**src/rtl/fifo.sv**
```systemverilog
// Single-clock synchronous FIFO with registered read data.
// Writes are allowed when full if a read is accepted in the same cycle.
module fifo #(
   parameter int WIDTH = 8,
   parameter int DEPTH = 8
) (
   input  logic             clk,
   input  logic             rstn,
   input  logic             wr_en,
   input  logic             rd_en,
   input  logic [WIDTH-1:0] data_in,
   output logic [WIDTH-1:0] data_out,
   output logic             empty,
   output logic             full
);

   localparam int AW = $clog2(DEPTH);
   localparam int CW = AW + 1;
   localparam logic [CW-1:0] FULL_COUNT = CW'(DEPTH);

   logic [WIDTH-1:0] mem [DEPTH];
   logic [AW-1:0]    wr_ptr;
   logic [AW-1:0]    rd_ptr;
   logic [CW-1:0]    count;
   logic             wr_accept;
   logic             rd_accept;

   // Flags come straight from the registered count, so they are glitch-free
   // and cannot both be high.
   assign empty     = (count == '0);
   assign full      = (count == FULL_COUNT);
   assign rd_accept = rd_en && !empty;
   assign wr_accept = wr_en && (!full || rd_accept);

   // Storage is deliberately not reset; the pointers make stale words unreachable.
   always_ff @(posedge clk) begin
      if (wr_accept && rstn) begin
         mem[wr_ptr] <= data_in;
      end
   end

   always_ff @(posedge clk or negedge rstn) begin
      if (!rstn) begin
         wr_ptr   <= '0;
         rd_ptr   <= '0;
         count    <= '0;
         data_out <= '0;
      end else begin
         if (wr_accept) begin
            wr_ptr <= wr_ptr + 1'b1;
         end
         if (rd_accept) begin
            rd_ptr   <= rd_ptr + 1'b1;
            data_out <= mem[rd_ptr];
         end
         case ({wr_accept, rd_accept})
            2'b10:   count <= count + 1'b1;
            2'b01:   count <= count - 1'b1;
            default: count <= count;
         endcase
      end
   end

endmodule

```
**config.mk**
```make
export PLATFORM = asap7
export DESIGN_NAME = fifo
export DESIGN_NICKNAME = d
export VERILOG_FILES = /design/src/rtl/fifo.sv
export SDC_FILE = /design/constraint.sdc
export NUM_CORES = 1
export LEC_CHECK = 0
export BUFFER_PORTS_ARGS = -buffer_cell BUFx3_ASAP7_75t_R
export CORE_ASPECT_RATIO = 1.5
export CORE_MARGIN = 1.2
export CORE_UTILIZATION = 54
export CORNER = TC
export DETAILED_ROUTE_END_ITERATION = 6
export PLACE_DENSITY_LB_ADDON = 0.05
export SYNTH_ARGS = -nofsm -noshare
export SYNTH_HDL_FRONTEND = slang
export SYNTH_SLANG_ARGS = --single-unit
```
**constraint.sdc**
```tcl
# times in ps, capacitances in fF
create_clock -name clk -period 890 [get_ports clk]
set_clock_uncertainty 10 [all_clocks]
set_input_delay 89 -clock clk [delete_from_list [all_inputs] [get_ports clk]]
set_output_delay 89 -clock clk [all_outputs]
set_load 0.5 [all_outputs]
```
### Word-level counts from Yosys, hierarchy flattened

Memory sizes are Yosys's and may differ from the RTL's. A register that Yosys moved wholly into a read port is not among the register bits.
Index checks and enable logic that the tools add are counted.

* memories kept: 1
* RAM bits: 64
* bits in latches: 0
* bits of input ports: 12
* memory bits (read-only): 0
* output and inout port bits: 10
* register bits after elaboration: 10

Memory list
* mem: depth 8, bits a word 8, read ports 1, clocked after Yosys merged registers in 1, wr ports 1, line 21 `logic [WIDTH-1:0] mem [DEPTH];`

* shift operators: 0
* bitwise gates (word level): 0
* reductions and logical operators: 9
* divide/modulo/power cells: 0
* multipliers: 0
* muxes and demuxes: 3
* $add $sub $neg: 4
* eq/ne operators: 3
* $lt $le $gt $ge: 0

Operators with widths (count)
* one-hot mux 4 bit (2 select lines): 1
* adder 3 x 1 -> 3 bit, second input constant: 2
* adder 4 x 1 -> 4 bit, second input constant: 1
* equality test 4 bit, second input constant: 1
* logical NOT 4 bit: 1
* subtractor 4 x 1 -> 4 bit, second input constant: 1
* logical AND 1 bit: 3
* logical NOT 1 bit: 3
* equality test 2 x 1 -> 1 bit, second input constant: 1
* equality test 2 bit, second input constant: 1
* two-way mux 1 bit: 2
* nonzero test 2 bit: 1
* logical OR 1 bit: 1

### Longest topological paths before layout

Gate-level depths: netlist (run 1).

* depth in word-level cells: 8
* gate-level depth with buffers: 9

### Least setup slack after synthesis (run 1)

Ideal clock, no wire load.

* kind: input port to flip-flop
* from: in wr_en
* to: reg count[1]
* library setup time: 28.5 ps
* stages on the path: 7
* arrival: 312.1 ps
* data required time: 851.5 ps
* slack: 539.4 ps
* cell sequence: BUFx3 INVx1 OA211x2 BUFx3 FAx1 OA211x2 AOI221x1

* cells in the longest elaborated chain, start to end: 3
* elaborated cells between the ends (all ways): 5

RTL lines
* start: declaration: line 9 `input logic wr_en,`
* logical AND 1 bit *: line 33 `assign wr_accept = wr_en && (!full || rd_accept);`
* equality test 2 x 1 -> 1 bit / equality test 2 bit (equally long branches): line 56 `case ({wr_accept, rd_accept})`
* one-hot mux 4 bit (2 select lines) / nonzero test 2 bit (equally long branches)
* end signal: assignment: line 57 `2'b10: count <= count + 1'b1;`
* end signal: assignment: line 58 `2'b01: count <= count - 1'b1;`
* end signal: assignment: line 59 `default: count <= count;`
* end: declaration: line 24 `logic [CW-1:0] count;`

Mark *: on every way between the ends. The rest lies on a longest branch, timed or not.
A chain may end at the register's enable or synchronous reset.

### Worst setup path after layout (run 1)

* from: reg count[0]
* to: reg count[1]

* cells in the longest elaborated chain, start to end: 7
* elaborated cells between the ends (all ways): 13

RTL lines
* logical NOT 4 bit: line 30 `assign empty = (count == '0);`
* logical NOT 1 bit: line 32 `assign rd_accept = rd_en && !empty;`
* logical AND 1 bit: line 32
* logical OR 1 bit: line 33
* logical AND 1 bit: line 33
* equality test 2 x 1 -> 1 bit / equality test 2 bit (equally long branches): line 56
* one-hot mux 4 bit (2 select lines) / nonzero test 2 bit (equally long branches)

Several ways; a longest one is shown, not always the timed one.

==> flow_summary.yaml, run 1 <==
route:
  first_pass_iters: 5
  drtAntennaViolNets: 0
  drc: 0
  wl_microns: 1140
  drt_iter0_drc: 88
  vias_per_cell: 6.65
  route.vias.total: 3945
  wl_per_cell_microns: 1.92
die:
  die_y_microns: 15.3
  rows: 47
  boundaryPins: 22
  die_w_microns: 11.0
  dieArea_sq_um: 169
  start_util_pct: 55.5
  fp.coreArea_sq_um: 108
cells_and_area:
  syn_to_final_growth_pct: 7.33
  final_util_pct: 59.5
  final_area_sq_um: 64.4
  fin_nets: 507
  fill_cells: 633
  layout_commonest_cell: "INVx1"
  num_antenna_cells: 0
  final_cell_mix: "INVx1 (76), AO21x1 (71), DFFHQNx1 (64)"
  drive_above_1_share_pct: 22.4
synthesis:
  synthesis.area_sq_um: 60.0
  ys_warn_count: 1
  syn_area_per_cell_sq_um: 0.127
  ys_seq_elements: 82
  synth_compound_area_share_pct: 23.8
  syn_inst: 471
  synthTopCellsByArea: "DFFHQNx1 (31%), DFFASRHQNx1 (11%), AO21x1 (10%)"
  ys.flop_type: "DFFHQNx1"
  synth_comb_area_leader: "compound AO/OA/AOI/OAI gates"
  ys_types: 31
  yosys.area.top_type_share_pct: 31.1
  yosysTopAreaCell: "DFFHQNx1"
  synthSimpleGateAreaFrac_pct: 21.7
  synth_xor_area_share_pct: 1.34
  synthArstFlopShare_pct: 22.0
  seq_area_frac_synth_pct: 42.4
  yosys.area_share.adder_pct: 0.340
run:
  drv_cap: 0
power:
  leakage_uw: 0.0486
  worst_ir_drop_vdd_v: 0.00240
  power.density_nw_per_um2: 8540
  power.total_uw: 550
global_route:
  grt_pass1_wl_microns: 1790
  track_usage_pct: 8.53
  grt_overflow: 0
  grt_max_degree: 68
  grt_pass1_vias: 3567
worst_setup_path:
  cp.arrival_ps: 376
  cp_max_fo: 9
  path_class: "reg2reg"
  end_kind: "flop"
  crit_required_ps: 924
  worstSetupStartpointType: "flop"
clock_tree:
  clk_latency_ps: 64
  cts_buffers: 9
  path_clk_slew_ps: 23
  cts_sinks: 82
  root_buffer: "BUFx4"
  cts_max_path_buffers: 2
  htree_levels: 3
  post-cts-setup-buffers: 0
  cts_resized: 0
  cts_tree: "done"
  cts_hold_buf: 0
run_status:
  status: "complete, no violations"
placed_design:
  place_congestion: 0.569
  placed_area_sq_um: 62.6
  port_buffers: 21
  hpwl_microns: 792
sta:
  worst_slew_pin_slew_ps: 234
  max_freq_mhz: 2920
  fin_crit_ps: 342
  relSlewSlack_pct: 26.8
  grt_setup_unrepaired: "false"
  maxSlewViolCount: 0
  hold_viol_final: 0
  fin_crit_sh_pct: 38.4
  setup_tns_ps: 0
  setup_viol: 0
hold_path:
  min_path_type: "in2async"
[cell families after synthesis]
| group | after synthesis |
|---|---|
| AOI/OAI and AO/OA | 135 |
| xor gates and xnor gates | 5 |
| adders and majority gates | 1 |
| buffers and inverters | 103 |
| DFF | 82 |
| other | 1 |
| and+or+nand+nor | 144 |
[metal layers]
metal	track usage [%]	routed length [microns]	up-vias
M7	0	0	-
M3	17.9	583	150
M1	-	-	1593
M6	0	0	0
M2	19.3	469	2187
M5	2.16	18	0
M4	2.01	68	15
[synthesized netlist by cell type, types with 5 or more instances]
cell and instances:
NOR2x1 28, AND3x1 53, NAND2x1 32, INVx1 76, OA211x2 23, OR3x1 12, OA21x2 9, OA31x2 8
AO21x2 18, AND2x2 7, BUFx2 13, DFFASRHQNx1 18, AO21x1 71, BUFx6f 9, DFFHQNx1 64, OR4x1 5
[critical path, stage by stage (launching register included)]
cell and delay (ps):
DFFASRHQNx1 94, NAND3x2 30, OA211x2 50, FAx1 69, OA211x2 52, AOI221x1 16
[cell type report]
| cell class | count | area (sq um) | area share, % |
|---|---|---|---|
| Clock buffer | 16 | 1.87 | 2.90 |
| Inverter | 76 | 3.32 | 5.16 |
| Multi-Input combinational cell | 285 | 28.3 | 43.9 |
| Sequential cell | 82 | 25.5 | 39.5 |
| Tap cell | 94 | 2.74 | 4.25 |
| Tie cell | 18 | 0.787 | 1.22 |
| Timing Repair Buffer | 22 | 1.92 | 2.99 |
[sequential cells by signal, summed over array words and instances (netlist names)]
name,flops
count,4
data_out,8
mem,64
rd_ptr,3
wr_ptr,3
[worst paths after layout]
| path | start | to | slack [ps] | depth (start not counted) |
|---|---|---|---|---|
| worst min-delay path | rstn | count[3] | 15 | 1 |
| worst max register to register | count[0] | count[1] | 548 | 5 |
| min in group clk | data_in[6] | mem[0][6] | 42 | 2 |
| worst min register to register | mem[4][1] | mem[4][1] | 55 | 2 |
| max in group asynchronous | rstn | data_out[5] | 832 | 1 |
| worst max-delay path | count[0] | count[1] | 548 | 5 |
[power breakdown]
part | switching, uW | total (uW) | leakage [uW] | internal [uW]
registers | 38.1 | 243 | 0.0179 | 205
logic | 115 | 235 | 0.0284 | 119
clock network | 35.5 | 73.0 | 0.00234 | 37.5
[metrics by stage]
step	instances	setup slack (ps)	hold slack [ps]
detailed placement	577	533	54.7
CTS	593	548	15.1
floorplan	488	539	53.3
finish	593	548	15.5
global route	593	535	12.4
global placement	577	540	54.8
No activity file was read; power rests on OpenSTA's default activity.
==> run 2, diff against run 1 <==
==> constraint.sdc (replaced) <==
# times in ps, capacitances in fF
create_clock -name clk -period 323 [get_ports clk]
set_clock_uncertainty 10 [all_clocks]
set_input_delay 32.3 -clock clk [delete_from_list [all_inputs] [get_ports clk]]
set_output_delay 32.3 -clock clk [all_outputs]
set_load 0.5 [all_outputs]
==> run 2 against run 1 <==
Combinational power grew to 2.9 times the previous value. Total power rose to 2.7 times the previous value. Routed wire length increased by 1.5%. Sequential share of layout area down 0.70 points. Critical endpoint unchanged.
==> flow_summary.yaml, run 2 (synthesis gave the netlist of run 1 again) <==
cells_and_area:
  fin_nets: 525
  multi_input_area_sq_um: 28.3
  final_area_sq_um: 65.6
  seqCellArea_sq_um: 25.5
  top_regs: "mem (64), data_out (8), count (4)"
  largest_register_ff_count: 64
  syn_to_final_growth_pct: 9.28
  drive_above_1_share_pct: 25.0
  final_cell_mix: "INVx1 (76), AO21x1 (71), DFFHQNx1 (64)"
  regMostFlops: "mem"
  layout_commonest_cell: "INVx1"
  fill_cells: 626
  final_util_pct: 60.6
  num_antenna_cells: 0
placed_design:
  place_congestion: 0.549
  placed_area_sq_um: 63.4
  hpwl_microns: 809
  port_buffers: 21
  pre_cts_slack_ps: 18.5
sta:
  worst_slew_pin_slew_ps: 140
  fin_crit_sh_pct: 92.7
  setup_ws_ps: 23.4
  grt_setup_unrepaired: "false"
  maxSlewViolCount: 0
  hold_viol_final: 0
  relSlewSlack_pct: 56.1
  setup_viol: 0
  setup_tns_ps: 0
  max_freq_mhz: 3340
  fin_crit_ps: 300
die:
  rows: 47
  die_w_microns: 11.0
  fp.coreArea_sq_um: 108
  start_util_pct: 55.5
  dieArea_sq_um: 169
  boundaryPins: 22
  die_y_microns: 15.3
route:
  route.vias.total: 4045
  first_pass_iters: 3
  drc: 0
  drtAntennaViolNets: 0
  route.m4.wl_microns: 68
  drt_iter0_drc: 56
  wl_m3_microns: 604
  wl_per_cell_microns: 1.90
  wl_microns: 1160
  wl_m2_microns: 465
  vias_per_cell: 6.63
power:
  p_sw_uw: 521
  p_int_uw: 985
  power_frac_comb_pct: 44.8
  power_frac_seq_pct: 43.7
  worst_ir_drop_vdd_v: 0.00629
  p_clk_share_pct: 11.5
  power.density_nw_per_um2: 23000
  leakage_uw: 0.0499
  power.total_uw: 1510
  switching_share_pct: 34.6
clock_tree:
  post-cts-setup-buffers: 0
  path_clk_slew_ps: 24
  cts_sinks: 82
  clk_latency_ps: 63
  root_buffer: "BUFx4"
  cts_max_path_buffers: 2
  htree_levels: 3
  cts_buffers: 9
  cts_tree: "done"
worst_setup_path:
  cp_max_fo: 5
  cp.arrival_ps: 337
  r2r_slack_ps: 23
  crit_required_ps: 361
  worstSetupStartpointType: "flop"
  path_class: "reg2reg"
  reg2reg_depth: 5
  end_kind: "flop"
  reg2reg_from: "count[1]"
  r2r-end: "count[1]"
hold_path:
  whs_endpoint: "count[1]"
  min_path_type: "in2reg"
  worstHoldPathCells: 3
  hold_path_startpoint: "wr_en"
global_route:
  grt_pass1_wl_microns: 1860
  grt_overflow: 0
  track_usage_pct: 8.71
  grt_max_degree: 68
  grt_pass1_vias: 3769
run:
  drv_cap: 0
run_status:
  status: "complete, no violations"
[run 2: cell count changes in the layout (fill, tap and decap cells not counted)]
cell and change:
BUFx4f -1, BUFx3 +7, BUFx10 -1, BUFx2 +12
[run 2: stage by stage]
step                hold slack [ps]  std cells
floorplan                      1.14        488
global placement               50.7        585
detailed placement             50.5        585
CTS                            1.28        610
global route                  0.307        610
finish                         2.85        610
[run 2: layer usage]
| metal | up-vias | GRT usage [%] | share of wire (%) |
|---|---|---|---|
| M1 | 1627 | - | - |
| M2 | 2245 | 18.9 | 40 |
| M3 | 156 | 19.2 | 52 |
| M4 | 17 | 1.73 | 5.9 |
| M5 | 0 | 2.16 | 1.5 |
| M6 | 0 | 0 | 0 |
| M7 | - | 0 | 0 |
[run 2: power groups by stage]
stage / logic, uW / registers (uW) / clock network, uW
2_1_floorplan: 599 / 661 / 0
3_3_place_gp: 664 / 671 / 0
3_5_place_dp: 668 / 673 / 0
4_1_cts: 674 / 659 / 174
5_1_grt: 708 / 668 / 184
6_report: 674 / 659 / 173
[run 2: cell type report]
class | instances | share of cell area, %
well taps | 94 | 4.18
clock buffers | 15 | 2.27
tie cells | 18 | 1.20
flip-flops and latches | 82 | 38.8
repair buffers | 40 | 5.29
multi-input cells | 285 | 43.2
inverters | 76 | 5.07
[run 2: how the worst max path moves through the flow]
| stage | startpoint | to | slack, ps | depth (start not counted) |
|---|---|---|---|---|
| floorplan | count[1] | count[1] | 2 | 6 |
| global placement | wr_en | count[1] | 27 | 6 |
| detailed placement | wr_en | count[1] | 18 | 6 |
| CTS | count[1] | count[1] | 25 | 5 |
| global route | count[1] | count[1] | 14 | 5 |
| finish | count[1] | count[1] | 23 | 5 |
[run 2: critical path, cell delays in order (launching register included)]
cell,delay (ps)
DFFASRHQNx1,74
NAND3x2,15
OA211x2,43
FAx1,71
OA211x2,54
AOI221x1,16
[run 2: what timing repair did]
| item | 4_1_cts | 5_1_grt |
|---|---|---|
| hold endpoints to repair | 49 | 0 |
| hold buffers | 10 | 0 |
| gates resized for setup | 0 | 0 |
==> run 3, diff against run 2 <==
--- a/config.mk
+++ b/config.mk
@@ -5,10 +5,13 @@
 export SDC_FILE = /design/constraint.sdc
 export NUM_CORES = 1
 export LEC_CHECK = 0
+export ABC_AREA = 1
 export BUFFER_PORTS_ARGS = -buffer_cell BUFx3_ASAP7_75t_R
+export CELL_PAD_IN_SITES_DETAIL_PLACEMENT = 1
+export CELL_PAD_IN_SITES_GLOBAL_PLACEMENT = 1
 export CORE_ASPECT_RATIO = 1.5
 export CORE_MARGIN = 1.2
-export CORE_UTILIZATION = 54
+export CORE_UTILIZATION = 51
 export CORNER = TC
 export DETAILED_ROUTE_END_ITERATION = 6
 export PLACE_DENSITY_LB_ADDON = 0.05
==> run 3 against run 2 <==
Design area rose by 23%. Die area rose by 24%. Non-clock buffer count rose by 15. Clock power rose by 16%. Register-to-register slack barely moved. Sequential share of layout area fell by 7.2 points. Synthesized area rose by 22%. Critical path depth rose by 4. Core utilization fell by 2.8 points. Total power rose by 21%. Clock-buffer cell count fell by 2.
==> flow_summary.yaml, run 3 <==
worst_setup_path:
  crit_required_ps: 364
  end_kind: "flop"
  cp.arrival_ps: 341
  worstSetupStartpointType: "flop"
  cp_max_fo: 32
  path_class: "reg2reg"
synthesis:
  ys_top_cells_by_count: "OAI21x1 (88), INVx1 (87), DFFHQNx1 (64)"
  syn_inst: 533
  synthTopCellsByArea: "DFFHQNx1 (25%), OAI21x1 (14%), NAND3x1 (12%)"
  seq_area_frac_synth_pct: 34.7
  ys_warn_count: 1
  yosysMostFrequentCell: "OAI21x1"
  synthesis.area_sq_um: 73.4
  yosysTopAreaCell: "DFFHQNx1"
  ys_types: 28
  ys.flop_type: "DFFHQNx1"
  yosys.area.top_type_share_pct: 25.4
  syn_area_per_cell_sq_um: 0.138
  ys_seq_elements: 82
  synthArstFlopShare_pct: 22.0
global_route:
  grt_overflow: 0
  grt_pass1_vias: 4542
  track_usage_pct: 8.64
  grt_pass1_wl_microns: 2260
  grt_max_degree: 33
die:
  boundaryPins: 22
  rows: 53
  die_w_microns: 12.2
  dieArea_sq_um: 208
  fp.coreArea_sq_um: 139
  start_util_pct: 52.8
  die_y_microns: 17.1
power:
  worst_ir_drop_vdd_v: 0.00611
  power.density_nw_per_um2: 22600
  leakage_uw: 0.0568
cells_and_area:
  seqCellArea_sq_um: 25.5
  final_cells: 689
  final_util_pct: 57.8
  num_antenna_cells: 0
  largest_register_ff_count: 64
  layout_commonest_cell: "OAI21x1"
  multi_input_area_sq_um: 40.1
  fin_nets: 591
  regMostFlops: "mem"
  syn_to_final_growth_pct: 9.64
  top_regs: "mem (64), data_out (8), count (4)"
  drive_above_1_share_pct: 28.3
  final_cell_mix: "OAI21x1 (88), INVx1 (87), DFFHQNx1 (64)"
  fill_cells: 971
route:
  wl_per_cell_microns: 2.00
  first_pass_iters: 4
  drtAntennaViolNets: 0
  drc: 0
  vias_per_cell: 6.50
  drt_iter0_drc: 36
  route.vias.total: 4476
  wl_microns: 1380
clock_tree:
  cts_sinks: 82
  clk_latency_ps: 65
  cts_buffers: 9
  root_buffer: "BUFx4"
  cts_resized: 0
  cts_max_path_buffers: 2
  cts_hold_buf: 10
  post-cts-setup-buffers: 0
  htree_levels: 3
  cts_tree: "done"
  path_clk_slew_ps: 27
run:
  drv_cap: 0
sta:
  setup_viol: 0
  fin_crit_ps: 300
  worst_slew_pin_slew_ps: 122
  relSlewSlack_pct: 62.0
  maxSlewViolCount: 0
  hold_viol_final: 0
  max_freq_mhz: 3330
  fin_crit_sh_pct: 92.9
  grt_setup_unrepaired: "false"
  finalHoldWorstSlack_ps: 4.15
hold_path:
  min_path_type: "in2async"
run_status:
  status: "complete, no violations"
placed_design:
  hpwl_microns: 997
  place_congestion: 0.544
  port_buffers: 21
  dp_cells: 663
## run 3: changes by cell type after synthesis, moves of 37 or more
cell / delta
NAND3x1: +57
AND3x1: -50
NAND2x2: +37
OAI21x1: +85
AO21x1: -63
## run 3: final cells by class
type,instances,area share (%)
clock inverter,3,0.290
clock buffer,13,1.96
tie,18,0.979
sequential,82,31.7
inverter,92,5.15
multi-input combinational,320,49.9
tap,106,3.84
timing repair buffer,55,6.23
## run 3: worst max-delay path, cell delays in order, from the launching register on
cell         delay [ps]
DFFASRHQNx1          83
INVx5                19
NOR2x2               11
NAND2x1              15
OAI21x1              17
BUFx3                29
NOR3x2               13
BUFx10               39
NAND3x1              24
NAND2x2              14
## run 3: report_power, final
group          leakage (uW)  internal (uW)  switching [uW]
registers            0.0178            554            67.5
clock network       0.00225           93.3             107
logic                0.0368            388             610
## run 3: logic make-up after synthesis
group / after synthesis / synth area share, %
buffers and inverters: 130 / 10.5
xor gates and xnor gates: 10 / 2.19
other: 1 / 0.0596
adders and majority gates: 1 / 0.278
and+or+nand+nor: 165 / 29.4
DFF: 82 / 34.7
AOI/OAI and AO/OA: 144 / 22.8
## run 3: routing by layer
| layer | track usage (%) | wire [microns] | vias up |
|---|---|---|---|
| M7 | 0 | 0 | - |
| M6 | 0 | 0 | 0 |
| M5 | 1.93 | 24 | 0 |
| M4 | 1.31 | 58 | 28 |
| M3 | 20.0 | 764 | 140 |
| M2 | 18.1 | 530 | 2539 |
| M1 | - | - | 1769 |
## run 3: metrics by stage
stage	area [sq um]	power, uW	setup slack, ps	setup TNS [ps]
floorplan	74.1	1510	-10.5	-10.5
global placement	77.9	1620	30.8	0
detailed placement	77.9	1640	23.6	0
CTS	80.5	1830	24.4	0
global route	80.5	1900	16.1	0
finish	80.5	1820	23.1	0
## run 3: path summary, 6_finish.rpt
check | start | to | slack, ps | cells past startpoint
worst min register to register | mem[3][7] | mem[3][7] | 42 | 1
worst max-delay path | count[0] | mem[4][2] | 23 | 9
min in group clk | wr_en | count[3] | 10 | 5
worst min-delay path | rstn | data_out[5] | 4 | 4
max in group asynchronous | rstn | wr_ptr[0] | 272 | 4
worst max register to register | count[0] | mem[4][2] | 23 | 9
